### src/rtl/pool_bus_arbiter_pkg.sv
// Shared types and defaults for the pool-unit bus arbiter.
// Holds the FSM state encoding, the owner tag and the grant decode helpers.
package pool_bus_pkg;

  localparam int unsigned POOL_ID_W  = 4;
  localparam int unsigned POOL_LEN_W = 4;

  typedef enum logic [2:0] {
    IDLE    = 3'd0,
    RD_ADDR = 3'd1,
    RD_DATA = 3'd2,
    WR_ADDR = 3'd3,
    WR_DATA = 3'd4,
    ABORT   = 3'd5
  } arb_state_t;

  typedef enum logic {
    RD = 1'b0,
    WR = 1'b1
  } owner_t;

  function automatic logic is_read_state(input arb_state_t s);
    return (s == RD_ADDR) || (s == RD_DATA);
  endfunction

  function automatic logic is_write_state(input arb_state_t s);
    return (s == WR_ADDR) || (s == WR_DATA);
  endfunction

endpackage

### src/rtl/pool_bus_arbiter_if.sv
// Request, bus-handshake and grant signals between the pool bridges and the arbiter.
// The arbiter uses the slave view; whoever drives the bridges and bus uses the master view.
interface pool_bus_arbiter_if
  import pool_bus_pkg::*;
#(
  parameter int unsigned ID_W  = POOL_ID_W,
  parameter int unsigned LEN_W = POOL_LEN_W
);
  logic             rd_req;
  logic [ID_W-1:0]  rd_id;
  logic [LEN_W-1:0] rd_len;
  logic             wr_req;
  logic [ID_W-1:0]  wr_id;
  logic [LEN_W-1:0] wr_len;
  logic             arready;
  logic             rvalid;
  logic             rlast;
  logic [ID_W-1:0]  rid;
  logic             awready;
  logic             wready;
  logic             wuser_last;
  logic [ID_W-1:0]  wuser_id;
  logic             err_clr;
  logic             link_read;
  logic             link_write;
  logic             busy;
  logic             timeout_err;
  logic             err_flag;

  modport slave (
    input  rd_req, rd_id, rd_len, wr_req, wr_id, wr_len,
    input  arready, rvalid, rlast, rid,
    input  awready, wready, wuser_last, wuser_id, err_clr,
    output link_read, link_write, busy, timeout_err, err_flag
  );

  modport master (
    output rd_req, rd_id, rd_len, wr_req, wr_id, wr_len,
    output arready, rvalid, rlast, rid,
    output awready, wready, wuser_last, wuser_id, err_clr,
    input  link_read, link_write, busy, timeout_err, err_flag
  );
endinterface

### src/rtl/pool_bus_arbiter_watchdog.sv
// Stall watchdog: counts cycles without progress while a transfer owns the bus.
// expire is raised on the TIMEOUT_CYC-th consecutive stalled cycle; a kick in that cycle wins.
module pool_arb_watchdog #(
  parameter int unsigned TIMEOUT_CYC = 255
) (
  input  logic clk,
  input  logic rst_n,
  input  logic run,
  input  logic kick,
  output logic expire
);

  localparam logic [15:0] LIMIT = 16'(TIMEOUT_CYC - 32'd1);

  logic [15:0] cnt_q;
  logic [15:0] cnt_d;

  // Expiry decode and next stall count.
  always_comb begin
    expire = run && !kick && (cnt_q == LIMIT);
    if (!run || kick || expire) begin
      cnt_d = 16'd0;
    end else begin
      cnt_d = cnt_q + 16'd1;
    end
  end

  // Stall counter register.
  always_ff @(posedge clk or negedge rst_n) begin
    if (!rst_n) begin
      cnt_q <= 16'd0;
    end else begin
      cnt_q <= cnt_d;
    end
  end

endmodule

### src/rtl/pool_bus_arbiter.sv
// Round-robin owner of the shared pool-unit bus: grants the read or write bridge
// from its address handshake to its last data beat, with a watchdog abort on stalls.
module pool_bus_arbiter
  import pool_bus_pkg::*;
#(
  parameter int unsigned ID_W        = POOL_ID_W,
  parameter int unsigned LEN_W       = POOL_LEN_W,
  parameter int unsigned TIMEOUT_CYC = 255
) (
  input  logic              clk,
  input  logic              rst_n,
  pool_bus_arbiter_if.slave bus
);

  arb_state_t       state_q, state_d;
  owner_t           owner_q, owner_d;
  logic [ID_W-1:0]  id_q, id_d;
  logic [LEN_W-1:0] len_q, len_d;
  logic [LEN_W-1:0] beat_q, beat_d;
  logic             link_read_q, link_read_d;
  logic             link_write_q, link_write_d;
  logic             busy_q, busy_d;
  logic             timeout_err_q, timeout_err_d;
  logic             err_flag_q, err_flag_d;

  logic rd_beat_s;
  logic wr_beat_s;
  logic run_s;
  logic kick_s;
  logic expire_s;

  // Progress qualification: only beats tagged with the owner's id count.
  always_comb begin
    rd_beat_s = bus.rvalid && (bus.rid == id_q);
    wr_beat_s = bus.wready && (bus.wuser_id == id_q);
    run_s     = (state_q != IDLE) && (state_q != ABORT);
    kick_s    = ((state_q == RD_ADDR) && bus.rd_req && bus.arready) ||
                ((state_q == RD_DATA) && rd_beat_s) ||
                ((state_q == WR_ADDR) && bus.wr_req && bus.awready) ||
                ((state_q == WR_DATA) && wr_beat_s);
  end

  pool_arb_watchdog #(
    .TIMEOUT_CYC (TIMEOUT_CYC)
  ) u_watchdog (
    .clk    (clk),
    .rst_n  (rst_n),
    .run    (run_s),
    .kick   (kick_s),
    .expire (expire_s)
  );

  // Next-state, ownership history and burst bookkeeping.
  always_comb begin
    state_d = state_q;
    owner_d = owner_q;
    id_d    = id_q;
    len_d   = len_q;
    beat_d  = beat_q;
    case (state_q)
      IDLE: begin
        // A tie goes to the side that did not own the bus last.
        if (bus.rd_req && (!bus.wr_req || (owner_q == WR))) begin
          state_d = RD_ADDR;
          id_d    = bus.rd_id;
          len_d   = bus.rd_len;
        end else if (bus.wr_req) begin
          state_d = WR_ADDR;
          id_d    = bus.wr_id;
          len_d   = bus.wr_len;
        end else begin
          state_d = IDLE;
        end
      end
      RD_ADDR: begin
        if (!bus.rd_req) begin
          state_d = IDLE;
        end else if (bus.arready) begin
          state_d = RD_DATA;
          beat_d  = '0;
        end else if (expire_s) begin
          state_d = ABORT;
          owner_d = RD;
        end else begin
          state_d = RD_ADDR;
        end
      end
      RD_DATA: begin
        if (rd_beat_s) begin
          if (bus.rlast || (beat_q == len_q)) begin
            state_d = IDLE;
            owner_d = RD;
          end else begin
            beat_d = beat_q + LEN_W'(1'b1);
          end
        end else if (expire_s) begin
          state_d = ABORT;
          owner_d = RD;
        end else begin
          state_d = RD_DATA;
        end
      end
      WR_ADDR: begin
        if (!bus.wr_req) begin
          state_d = IDLE;
        end else if (bus.awready) begin
          state_d = WR_DATA;
          beat_d  = '0;
        end else if (expire_s) begin
          state_d = ABORT;
          owner_d = WR;
        end else begin
          state_d = WR_ADDR;
        end
      end
      WR_DATA: begin
        if (wr_beat_s) begin
          if (bus.wuser_last || (beat_q == len_q)) begin
            state_d = IDLE;
            owner_d = WR;
          end else begin
            beat_d = beat_q + LEN_W'(1'b1);
          end
        end else if (expire_s) begin
          state_d = ABORT;
          owner_d = WR;
        end else begin
          state_d = WR_DATA;
        end
      end
      ABORT: begin
        state_d = IDLE;
      end
      default: begin
        state_d = IDLE;
      end
    endcase
  end

  // Outputs are decoded from the next state so grants switch on the same edge as the FSM.
  always_comb begin
    link_read_d   = is_read_state(state_d);
    link_write_d  = is_write_state(state_d);
    busy_d        = link_read_d | link_write_d;
    timeout_err_d = (state_d == ABORT);
    if (state_d == ABORT) begin
      err_flag_d = 1'b1;
    end else if (bus.err_clr) begin
      err_flag_d = 1'b0;
    end else begin
      err_flag_d = err_flag_q;
    end
  end

  // State and registered output flops.
  always_ff @(posedge clk or negedge rst_n) begin
    if (!rst_n) begin
      state_q       <= IDLE;
      owner_q       <= WR;
      id_q          <= '0;
      len_q         <= '0;
      beat_q        <= '0;
      link_read_q   <= 1'b0;
      link_write_q  <= 1'b0;
      busy_q        <= 1'b0;
      timeout_err_q <= 1'b0;
      err_flag_q    <= 1'b0;
    end else begin
      state_q       <= state_d;
      owner_q       <= owner_d;
      id_q          <= id_d;
      len_q         <= len_d;
      beat_q        <= beat_d;
      link_read_q   <= link_read_d;
      link_write_q  <= link_write_d;
      busy_q        <= busy_d;
      timeout_err_q <= timeout_err_d;
      err_flag_q    <= err_flag_d;
    end
  end

  assign bus.link_read   = link_read_q;
  assign bus.link_write  = link_write_q;
  assign bus.busy        = busy_q;
  assign bus.timeout_err = timeout_err_q;
  assign bus.err_flag    = err_flag_q;

endmodule

### src/flat_wrapper.sv
// flat-port wrapper written by rule: the top's interface ports become plain ports
module pool_bus_arbiter_flat import pool_bus_pkg::*;
#(
  parameter int unsigned ID_W        = POOL_ID_W,
  parameter int unsigned LEN_W       = POOL_LEN_W,
  parameter int unsigned TIMEOUT_CYC = 255
)
  (clk, rst_n, bus_rd_req, bus_rd_id, bus_rd_len, bus_wr_req, bus_wr_id, bus_wr_len, bus_arready, bus_rvalid, bus_rlast, bus_rid, bus_awready, bus_wready, bus_wuser_last, bus_wuser_id, bus_err_clr, bus_link_read, bus_link_write, bus_busy, bus_timeout_err, bus_err_flag);
  pool_bus_arbiter_if #(.ID_W(ID_W), .LEN_W(LEN_W)) bus_i ();
  input  logic clk;
  input  logic rst_n;
  input wire logic [$bits(bus_i.rd_req)-1:0] bus_rd_req;
  input wire logic [$bits(bus_i.rd_id)-1:0] bus_rd_id;
  input wire logic [$bits(bus_i.rd_len)-1:0] bus_rd_len;
  input wire logic [$bits(bus_i.wr_req)-1:0] bus_wr_req;
  input wire logic [$bits(bus_i.wr_id)-1:0] bus_wr_id;
  input wire logic [$bits(bus_i.wr_len)-1:0] bus_wr_len;
  input wire logic [$bits(bus_i.arready)-1:0] bus_arready;
  input wire logic [$bits(bus_i.rvalid)-1:0] bus_rvalid;
  input wire logic [$bits(bus_i.rlast)-1:0] bus_rlast;
  input wire logic [$bits(bus_i.rid)-1:0] bus_rid;
  input wire logic [$bits(bus_i.awready)-1:0] bus_awready;
  input wire logic [$bits(bus_i.wready)-1:0] bus_wready;
  input wire logic [$bits(bus_i.wuser_last)-1:0] bus_wuser_last;
  input wire logic [$bits(bus_i.wuser_id)-1:0] bus_wuser_id;
  input wire logic [$bits(bus_i.err_clr)-1:0] bus_err_clr;
  output wire logic [$bits(bus_i.link_read)-1:0] bus_link_read;
  output wire logic [$bits(bus_i.link_write)-1:0] bus_link_write;
  output wire logic [$bits(bus_i.busy)-1:0] bus_busy;
  output wire logic [$bits(bus_i.timeout_err)-1:0] bus_timeout_err;
  output wire logic [$bits(bus_i.err_flag)-1:0] bus_err_flag;
  assign bus_i.rd_req = bus_rd_req;
  assign bus_i.rd_id = bus_rd_id;
  assign bus_i.rd_len = bus_rd_len;
  assign bus_i.wr_req = bus_wr_req;
  assign bus_i.wr_id = bus_wr_id;
  assign bus_i.wr_len = bus_wr_len;
  assign bus_i.arready = bus_arready;
  assign bus_i.rvalid = bus_rvalid;
  assign bus_i.rlast = bus_rlast;
  assign bus_i.rid = bus_rid;
  assign bus_i.awready = bus_awready;
  assign bus_i.wready = bus_wready;
  assign bus_i.wuser_last = bus_wuser_last;
  assign bus_i.wuser_id = bus_wuser_id;
  assign bus_i.err_clr = bus_err_clr;
  assign bus_link_read = bus_i.link_read;
  assign bus_link_write = bus_i.link_write;
  assign bus_busy = bus_i.busy;
  assign bus_timeout_err = bus_i.timeout_err;
  assign bus_err_flag = bus_i.err_flag;
  pool_bus_arbiter #(.ID_W(ID_W), .LEN_W(LEN_W), .TIMEOUT_CYC(TIMEOUT_CYC)) u_core (.clk(clk), .rst_n(rst_n), .bus(bus_i));
endmodule
### config.mk
export PLATFORM = ihp-sg13g2
export DESIGN_NAME = pool_bus_arbiter_flat
export DESIGN_NICKNAME = d
export VERILOG_FILES = /design/src/rtl/pool_bus_arbiter_pkg.sv /design/src/rtl/pool_bus_arbiter_if.sv /design/src/rtl/pool_bus_arbiter_watchdog.sv /design/src/rtl/pool_bus_arbiter.sv /design/src/flat_wrapper.sv
export SDC_FILE = /design/constraint.sdc
export NUM_CORES = 1
export LEC_CHECK = 0
export BUFFER_PORTS_ARGS = -buffer_cell sg13g2_buf_2
export CAP_MARGIN = 15
export CORE_MARGIN = 22
export CORE_UTILIZATION = 57
export CTS_CLUSTER_SIZE = 8
export DETAILED_ROUTE_END_ITERATION = 10
export PLACE_DENSITY = 0.9
export SLEW_MARGIN = 20
export SYNTH_ARGS = -nofsm -noshare
export SYNTH_HDL_FRONTEND = slang
export SYNTH_HIERARCHICAL = 1
export SYNTH_SLANG_ARGS = --single-unit
### constraint.sdc
create_clock -name clk -period 2 [get_ports clk]
set_input_delay 0.2 -clock clk [delete_from_list [all_inputs] [get_ports clk]]
set_output_delay 0.2 -clock clk [all_outputs]
set_load 0.05 [all_outputs]
==> results.yml, run 1 <==
run_status:
  status: "finished clean"
power_and_ir_drop:
  p_sw_mw: 0.757
  p_seq_share_pct: 53.9
  switching_share_pct: 29.4
  pwr-share-clk_pct: 13.0
  p_comb_share_pct: 33.1
  ir_worst_vdd_v: 0.00391
  finalPower_mw: 2.57
  power_leakage_nw: 181
  p_int_mw: 1.82
  power_density_nw_per_um2: 565
synth:
  synth.top_cells.by_count: "37 x dfrbpq_1, 27 x nor2_1, 19 x mux2_1"
  yosysTopAreaCell: "dfrbpq_1"
  synth_cell_types: 34
  synth_area_per_cell_um2: 16.6
  synth_most_common_cell: "dfrbpq_1"
  syn_inst: 245
  synth_fp_nets: 280
  synth_warnings: 5
  synth-main-ff-cell: "dfrbpq_1"
  syn-cell-area_um2: 4060
  synth_top_area_share_pct: 44.6
  ys_seq_area_share_pct: 44.6
  synth_area_leaders: "dfrbpq_1 45%, mux2_1 8.5%, xnor2_1 6.4%"
  synth-seq-cells: 37
clocking:
  cts_resized: 0
  numCtsBuffers: 9
  clock_tree.buffer_depth: 2
  htreeDepth: 3
  cts_tree: "done"
  root_buffer: "buf_4"
  post-cts-setup-buffers: 0
  clk_pin_slew_ns: 0.05
  cts_hold_buf: 0
  clkSinkCount: 37
  clk-insertion-delay-late_ns: 0.23
drt:
  wl_metal4_um: 285
  first_iter_violations: 151
  firstDrtPassIters: 4
  metal2_length_um: 3790
  routed_wl_um: 7200
  vias_per_cell: 6.34
  metal3_length_um: 3120
  post_drt_wl_per_cell_um: 24.0
  ant_nets: 0
  route.detailed.drc: 0
  vias: 1901
  top_layer_used: "Metal4"
timing:
  relSlewSlack_pct: 77.4
  finClkSkew_ns: 0.0108
  rsz0062_at_grt: "no"
  slew_violations: 0
  fin_tns_setup_ns: 0
  min_period_ns: 1.84
  fin_ws_ns: 0.158
  drv_fanout: 0
  finalSetupViolCount: 0
  fmaxAchievable_mhz: 543
  tightest_slew_ns: 0.568
  fin_crit_sh_pct: 92.1
  hold_violations: 0
global_route:
  grt_pass1_wl_um: 11400
  grt_use_total_pct: 6.35
  grt_remaining_overflow: 0
  antenna_found_initial: 0
  grt_max_degree: 9
  first_global_vias: 1809
flow_run:
  drv_cap: 0
setup_path:
  worstPathArrival_ns: 1.94
  endpoint_kind: "flop"
  slowest_delay_ns: 0.29
  crit_fanout: 6
  cpLargestDelayFamily: "simple AND/OR/NAND/NOR gates"
  path_class: "reg2reg"
  crit_buf_inv: 1
  crit_path_start_kind: "flop"
  critical_path_depth: 10
  crit_path_top_delay_cell: "a221oi_1"
  r2r_cells: 10
  cp_data_required_time_ns: 2.09
  r2r_slack_ns: 0.16
  path_cells: "nor2b_2 > nand2_1 > nor3_1 > or3_1 > nor4_1 > inv_1 > nor3_1 > a221oi_1 > and3_1 > o21ai_1"
  cpMostUsedCell: "nor3_1"
worst_hold_path:
  whs_path_depth: 3
  hp-class: "in2reg"
final_layout:
  utilization_pct: 65.2
  nets: 334
  area_growth_pct: 12.2
  diodes: 0
  finish.instance_area_um2: 4550
  drive_gt1_share_pct: 18.3
placement:
  dp_hpwl_um: 5800
  post_dp_cell_area_um2: 4410
  place.gp.congestion: 0.565
  portBuffers: 39
  dp_slack_ns: 0.195
die:
  die_h_um: 128
  io_pins: 40
  chipWidth_um: 128
  tap_cells: 0
  num_rows: 22
  core-area_um2: 6990
  dieArea_um2: 16500
  initial_core_util_pct: 58.1
-- stage by stage --
stage	hold WS, ns	std cells
global route	0.174	300
global placement	0.289	288
detailed placement	0.319	288
CTS	0.179	300
finish	0.193	300
floorplan	0.297	245
-- cell families (layout without fill, tap and decap cells) --
| family | Yosys count | in the layout | share of synthesized area [%] |
|---|---|---|---|
| and+or+nand+nor | 108 | 108 | 24.7 |
| DFF | 37 | 37 | 44.6 |
| xor gates and xnor gates | 27 | 27 | 9.65 |
| muxes | 19 | 19 | 8.49 |
| AOI/OAI and AO/OA | 34 | 34 | 8.58 |
| buffers and inverters | 20 | 75 | 3.98 |
-- final timing paths --
| kind | startpoint | endpoint |
|---|---|---|
| setup / recovery | u_core/state_q[1]$_DFF_PN0_ | u_core/bus.busy$_DFF_PN0_ |
| max in group asynchronous | rst_n | u_core/bus.err_flag$_DFFE_PN0P_ |
| hold reg to reg | u_core/len_q[1]$_DFFE_PN0P_ | u_core/len_q[1]$_DFFE_PN0P_ |
| min in group asynchronous | rst_n | u_core/beat_q[2]$_DFFE_PN0P_ |
| hold / removal | bus_err_clr | u_core/bus.err_flag$_DFFE_PN0P_ |
| setup reg to reg | u_core/state_q[1]$_DFF_PN0_ | u_core/bus.busy$_DFF_PN0_ |
-- worst reg2reg max path, stage by stage, from the launching register on --
cell      delay (ns)
dfrbpq_1        0.23
nor2b_2         0.19
nand2_1         0.14
nor3_1          0.26
or3_1           0.17
nor4_1          0.06
inv_1           0.06
nor3_1          0.05
a221oi_1        0.29
and3_1          0.19
o21ai_1         0.06
-- flip-flops by register name, indices dropped and copies added (netlist names) --
register and count:
u_core/bus.timeout_err 1, u_core/len_q 4, u_core/bus.busy 1, u_core/id_q 4, u_core/beat_q 4, u_core/u_watchdog/cnt_q 16, u_core/bus.link_read 1, u_core/bus.err_flag 1
u_core/bus.link_write 1, u_core/state_q 3, u_core/owner_q 1
-- metal layers --
metal,vias to the layer above,track usage (%)
Metal1,993,-
Metal2,845,16.3
Metal3,63,9.95
Metal4,0,0
Metal5,-,0
-- final cells by class --
class | instances | area, um^2
timing repair buffer | 52 | 448
clock buffer | 9 | 131
inverter | 11 | 59.9
clock inverter | 3 | 16.3
sequential | 37 | 1810
fill | 327 | 2430
multi-input combinational | 188 | 2090
-- placed cells by master, fill, tap and decap left out, types with 2 or more instances in the layout --
cell / instances
buf_2: 39
dfrbpq_1: 37
nor2_1: 27
mux2_1: 19
xnor2_1: 18
nand2_1: 15
inv_1: 14
o21ai_1: 14
buf_1: 13
nand4_1: 10
nand3_1: 10
nand2b_1: 10
a21oi_1: 10
buf_4: 9
xor2_1: 9
nor4_1: 7
nor3_1: 5
or3_1: 5
and2_1: 4
or2_1: 3
a221oi_1: 3
a22oi_1: 3
a21oi_2: 2
nand3b_1: 2
and3_1: 2
nor2b_1: 2
a21o_1: 2
-- power by group through the flow --
stage	combinational [mW]	clock [mW]	sequential (mW)
5_1_grt	0.929	0.368	1.41
3_5_place_dp	0.841	0	1.40
4_1_cts	0.842	0.344	1.39
3_3_place_gp	0.812	0	1.39
2_1_floorplan	0.648	0	1.42
6_report	0.852	0.335	1.39
(Power assumes the default switching activity.)
==> run 2, diff against run 1 <==
--- a/config.mk
+++ b/config.mk
@@ -8,10 +8,10 @@
 export BUFFER_PORTS_ARGS = -buffer_cell sg13g2_buf_2
 export CAP_MARGIN = 15
 export CORE_MARGIN = 22
-export CORE_UTILIZATION = 57
+export CORE_UTILIZATION = 61
 export CTS_CLUSTER_SIZE = 8
 export DETAILED_ROUTE_END_ITERATION = 10
-export PLACE_DENSITY = 0.9
+export PLACE_DENSITY = 0.95
 export SLEW_MARGIN = 20
 export SYNTH_ARGS = -nofsm -noshare
 export SYNTH_HDL_FRONTEND = slang
==> constraint.sdc (replaced) <==
create_clock -name clk -period 2.4 [get_ports clk]
set_input_delay 0.24 -clock clk [delete_from_list [all_inputs] [get_ports clk]]
set_output_delay 0.24 -clock clk [all_outputs]
set_load 0.05 [all_outputs]
==> results.yml, run 2 (synthesis gave the netlist of run 1 again) <==
flow_run:
  drv_cap: 0
timing:
  hold_violations: 0
  rsz0062_at_grt: "no"
  fin_ws_ns: 0.382
  fin_tns_setup_ns: 0
  finClkSkew_ns: 0.00248
  finalSetupViolCount: 0
  fin_crit_sh_pct: 84.1
  drv_fanout: 0
  slew_violations: 0
  fmaxAchievable_mhz: 496
  relSlewSlack_pct: 76.4
  min_period_ns: 2.02
  tightest_slew_ns: 0.591
die:
  io_pins: 40
  num_rows: 21
  tap_cells: 0
  chipWidth_um: 126
  dieArea_um2: 15800
  core-area_um2: 6440
  die_h_um: 126
  initial_core_util_pct: 63.1
global_route:
  antenna_found_initial: 0
  grt_use_total_pct: 6.34
  first_global_vias: 1831
  grt_remaining_overflow: 0
  grt_pass1_wl_um: 11200
  grt_max_degree: 9
run_status:
  status: "finished clean"
placement:
  dp_slack_ns: 0.430
  portBuffers: 39
  place.gp.congestion: 0.554
  dp_hpwl_um: 5580
  place_inst: 287
power_and_ir_drop:
  ir_worst_vdd_v: 0.00722
  power_density_nw_per_um2: 468
  power_leakage_nw: 144
clocking:
  htreeDepth: 3
  clk-insertion-delay-late_ns: 0.22
  cts_resized: 0
  post-cts-setup-buffers: 0
  clkSinkCount: 37
  clock_tree.buffer_depth: 2
  root_buffer: "buf_4"
  numCtsBuffers: 9
  cts_tree: "done"
  cts_hold_buf: 0
  clk_pin_slew_ns: 0.04
final_layout:
  largest_reg_flops: 16
  nets: 333
  fin_cells: 299
  area_growth_pct: 12.0
  seq_area_um2: 1810
  fillers: 296
  utilization_pct: 70.6
  multi_input_area_um2: 2090
  layout_commonest_cell: "buf_2"
  regMostFlops: "u_core/u_watchdog/cnt_q"
  final_cell_mix: "39 x buf_2, 37 x dfrbpq_1, 27 x nor2_1"
  drive_gt1_share_pct: 18.4
  diodes: 0
drt:
  firstDrtPassIters: 4
  vias_per_cell: 6.28
  post_drt_wl_per_cell_um: 23.3
  route.detailed.drc: 0
  first_iter_violations: 110
  ant_nets: 0
  vias: 1878
  routed_wl_um: 6970
setup_path:
  worstPathArrival_ns: 2.11
  cp_data_required_time_ns: 2.50
  crit_fanout: 7
  endpoint_kind: "flop"
  crit_path_start_kind: "flop"
  path_class: "reg2reg"
worst_hold_path:
  hp-class: "in2async"
[run 2: cell count changes in the layout (fill, tap and decap cells not counted)]
cell / change
buf_1: -1
[run 2: where the power goes]
group          internal (mW)  switching, mW
logic                  0.315          0.389
clock network          0.141          0.129
registers               1.06         0.0964
total                   1.51          0.614
[run 2: final cells by class]
type / instances / share of cell area [%]
timing repair buffer: 51 / 9.70
inverter: 11 / 1.32
clock inverter: 3 / 0.359
sequential: 37 / 39.9
multi-input combinational: 188 / 45.9
clock buffer: 9 / 2.87
[run 2: worst max-delay path: stages, from the launching register on]
cell,delay (ns)
dfrbpq_1,0.22
buf_1,0.15
inv_1,0.09
nand2_1,0.09
nor3_1,0.10
or3_1,0.18
nor4_1,0.35
inv_1,0.14
nor3_1,0.13
a221oi_1,0.17
a21oi_1,0.16
nand2b_1,0.11
[run 2: metrics by stage]
stage | hold slack [ns] | instance area, um^2 | total power [mW]
5_1_grt | 0.224 | 4550 | 2.24
6_report | 0.242 | 4550 | 2.13
3_5_place_dp | 0.312 | 4400 | 1.86
2_1_floorplan | 0.298 | 4060 | 1.73
3_3_place_gp | 0.286 | 4400 | 1.83
4_1_cts | 0.237 | 4550 | 2.13
[run 2: per-layer routing]
metal	wire [um]	GRT usage, %	share of wire (%)	vias to the layer above
Metal1	-	-	-	990
Metal2	3720	16.7	53	836
Metal3	3070	9.52	44	52
Metal4	188	0	2.7	0
Metal5	0	0	0	-
[run 2: worst paths after layout]
kind                                        startpoint                                    end  slack, ns  cells after the start
setup / recovery           u_core/state_q[0]$_DFF_PN0_        u_core/bus.err_flag$_DFFE_PN0P_       0.38                     11
hold / removal                                   rst_n  u_core/u_watchdog/cnt_q[15]$_DFF_PN0_       0.24                      1
setup reg to reg           u_core/state_q[0]$_DFF_PN0_        u_core/bus.err_flag$_DFFE_PN0P_       0.38                     11
hold reg to reg            u_core/len_q[3]$_DFFE_PN0P_            u_core/len_q[3]$_DFFE_PN0P_       0.33                      1
max in group asynchronous                        rst_n             u_core/id_q[0]$_DFFE_PN0P_       1.66                      3
min in group clk                           bus_err_clr        u_core/bus.err_flag$_DFFE_PN0P_       0.24                      3
==> run 3, diff against run 2 <==
--- a/config.mk
+++ b/config.mk
@@ -7,11 +7,12 @@
 export LEC_CHECK = 0
 export BUFFER_PORTS_ARGS = -buffer_cell sg13g2_buf_2
 export CAP_MARGIN = 15
+export CORE_ASPECT_RATIO = 2
 export CORE_MARGIN = 22
-export CORE_UTILIZATION = 61
+export CORE_UTILIZATION = 51
 export CTS_CLUSTER_SIZE = 8
 export DETAILED_ROUTE_END_ITERATION = 10
-export PLACE_DENSITY = 0.95
+export PLACE_DENSITY = 0.85
 export SLEW_MARGIN = 20
 export SYNTH_ARGS = -nofsm -noshare
 export SYNTH_HDL_FRONTEND = slang
==> constraint.sdc (replaced) <==
create_clock -name clk -period 1.7 [get_ports clk]
set_input_delay 0.17 -clock clk [delete_from_list [all_inputs] [get_ports clk]]
set_output_delay 0.17 -clock clk [all_outputs]
set_load 0.05 [all_outputs]
==> results.yml, run 3 (synthesis gave the netlist of run 1 again) <==
timing:
  finClkSkew_ns: 0.00611
  fin_crit_sh_pct: 94.5
  fmaxAchievable_mhz: 622
  hold_violations: 0
  min_period_ns: 1.61
  tightest_slew_ns: 0.458
  finalSetupViolCount: 0
  relSlewSlack_pct: 81.7
  fin_ws_ns: 0.0931
  slew_violations: 0
  drv_fanout: 0
placement:
  dp_hpwl_um: 6500
  place_inst: 299
  portBuffers: 39
  place.gp.congestion: 0.531
  dp_slack_ns: 0.00646
global_route:
  grt_remaining_overflow: 0
  first_global_vias: 1921
  grt_max_degree: 9
  antenna_found_initial: 0
  grt_use_total_pct: 6.69
  grt_pass1_wl_um: 12700
clocking:
  clock_tree.buffer_depth: 2
  clkSinkCount: 37
  clk_pin_slew_ns: 0.04
  htreeDepth: 3
  root_buffer: "buf_4"
  clk-insertion-delay-late_ns: 0.22
  cts_tree: "done"
  numCtsBuffers: 9
  cts_hold_buf: 0
drt:
  first_iter_violations: 179
  routed_wl_um: 8370
  ant_nets: 0
  route.detailed.drc: 0
  vias: 2107
  post_drt_wl_per_cell_um: 26.2
  firstDrtPassIters: 4
  vias_per_cell: 6.61
power_and_ir_drop:
  power_density_nw_per_um2: 669
  power_leakage_nw: 220
  ir_worst_vdd_v: 0.00660
final_layout:
  drive_gt1_share_pct: 20.1
  seq_area_um2: 1820
  fillers: 408
  final_cell_mix: "40 x buf_2, 33 x dfrbpq_1, 31 x buf_1"
  regMostFlops: "u_core/u_watchdog/cnt_q"
  fin_cells: 319
  largest_reg_flops: 16
  layout_commonest_cell: "buf_2"
  area_growth_pct: 16.6
  multi_input_area_um2: 2120
  nets: 353
  diodes: 0
die:
  die_h_um: 170
  tap_cells: 0
  dieArea_um2: 18200
  io_pins: 40
  num_rows: 33
  initial_core_util_pct: 51.8
  chipWidth_um: 107
  core-area_um2: 7840
flow_run:
  drv_cap: 0
setup_path:
  crit_buf_inv: 2
  slowest_delay_ns: 0.26
  cpMostUsedCell: "nor4_2"
  path_class: "reg2reg"
  endpoint_kind: "flop"
  cpLargestDelayFamily: "simple AND/OR/NAND/NOR gates"
  crit_path_start_kind: "flop"
  path_cells: "xnor2_1 > nand3_1 > nor4_2 > or3_1 > nor4_2 > inv_1 > nor3_1 > a221oi_1 > buf_1 > mux2_1"
  crit_fanout: 5
  crit_path_top_delay_cell: "a221oi_1"
  worstPathArrival_ns: 1.72
  cp_data_required_time_ns: 1.81
run_status:
  status: "finished clean"
worst_hold_path:
  hp-class: "in2reg"
[run 3: changes by cell type in the layout (fill, tap and decap cells not counted), sizes merged]
cell	previous run	this run
buf	60	80
[run 3: area by class of cell]
type	instances	area share [%]
inverters	11	1.26
clock inverters	3	0.345
multi-input cells	188	44.8
flip-flops and latches	37	38.4
repair buffers	71	12.4
clock buffers	9	2.76
[run 3: worst min-delay path, cell delays in order]
cell and delay [ns]:
buf_2 0.05, nand2b_1 0.07, nand2b_1 0.04
[run 3: path summary, 6_finish.rpt]
path                            cells past startpoint  slack [ns]                                   end                            start
worst max-delay path                               10        0.09       u_core/bus.link_write$_DFF_PN0_       u_core/id_q[0]$_DFFE_PN0P_
worst min-delay path                                3        0.14       u_core/bus.err_flag$_DFFE_PN0P_                      bus_err_clr
worst max register to register                     10        0.09       u_core/bus.link_write$_DFF_PN0_       u_core/id_q[0]$_DFFE_PN0P_
worst min register to register                      2        0.30       u_core/bus.err_flag$_DFFE_PN0P_  u_core/bus.err_flag$_DFFE_PN0P_
max in group asynchronous                           3        1.01          u_core/beat_q[1]$_DFFE_PN0P_                            rst_n
min in group asynchronous                           1        0.19  u_core/u_watchdog/cnt_q[9]$_DFF_PN0_                            rst_n
[run 3: routing by layer]
layer	wire [um]	track usage, %	vias up
Metal1	-	-	1029
Metal2	4890	20.4	958
Metal3	2740	7.52	120
Metal4	732	0.513	0
Metal5	0	0	-
[run 3: stage by stage]
stage	hold slack [ns]	setup TNS (ns)	util, %	power [mW]	instance area (um^2)
after floorplan	0.267	0	-	2.44	4060
after detailed placement	0.291	0	57.2	2.70	4490
after global placement	0.288	0	57.2	2.65	4490
after global routing	0.123	-0.0184	60.4	3.34	4740
after CTS	0.132	0	59.3	3.12	4650
final	0.144	0	60.4	3.17	4740
[run 3: where the power goes]
| part | switching (mW) | internal, mW | total, mW |
|---|---|---|---|
| Clock | 0.207 | 0.199 | 0.406 |
| Combinational | 0.624 | 0.493 | 1.12 |
| Sequential | 0.143 | 1.50 | 1.64 |
| Total | 0.973 | 2.19 | 3.17 |
[run 3: what timing repair did]
item | 4_1_cts | 5_1_grt
endpoints found under the hold margin | 0 | 0
resized for setup | 0 | 8
pin swaps | 1 | 6
cloned | 0 | 0
setup endpoints to repair | 3 | 7
setup buffers | 2 | 6
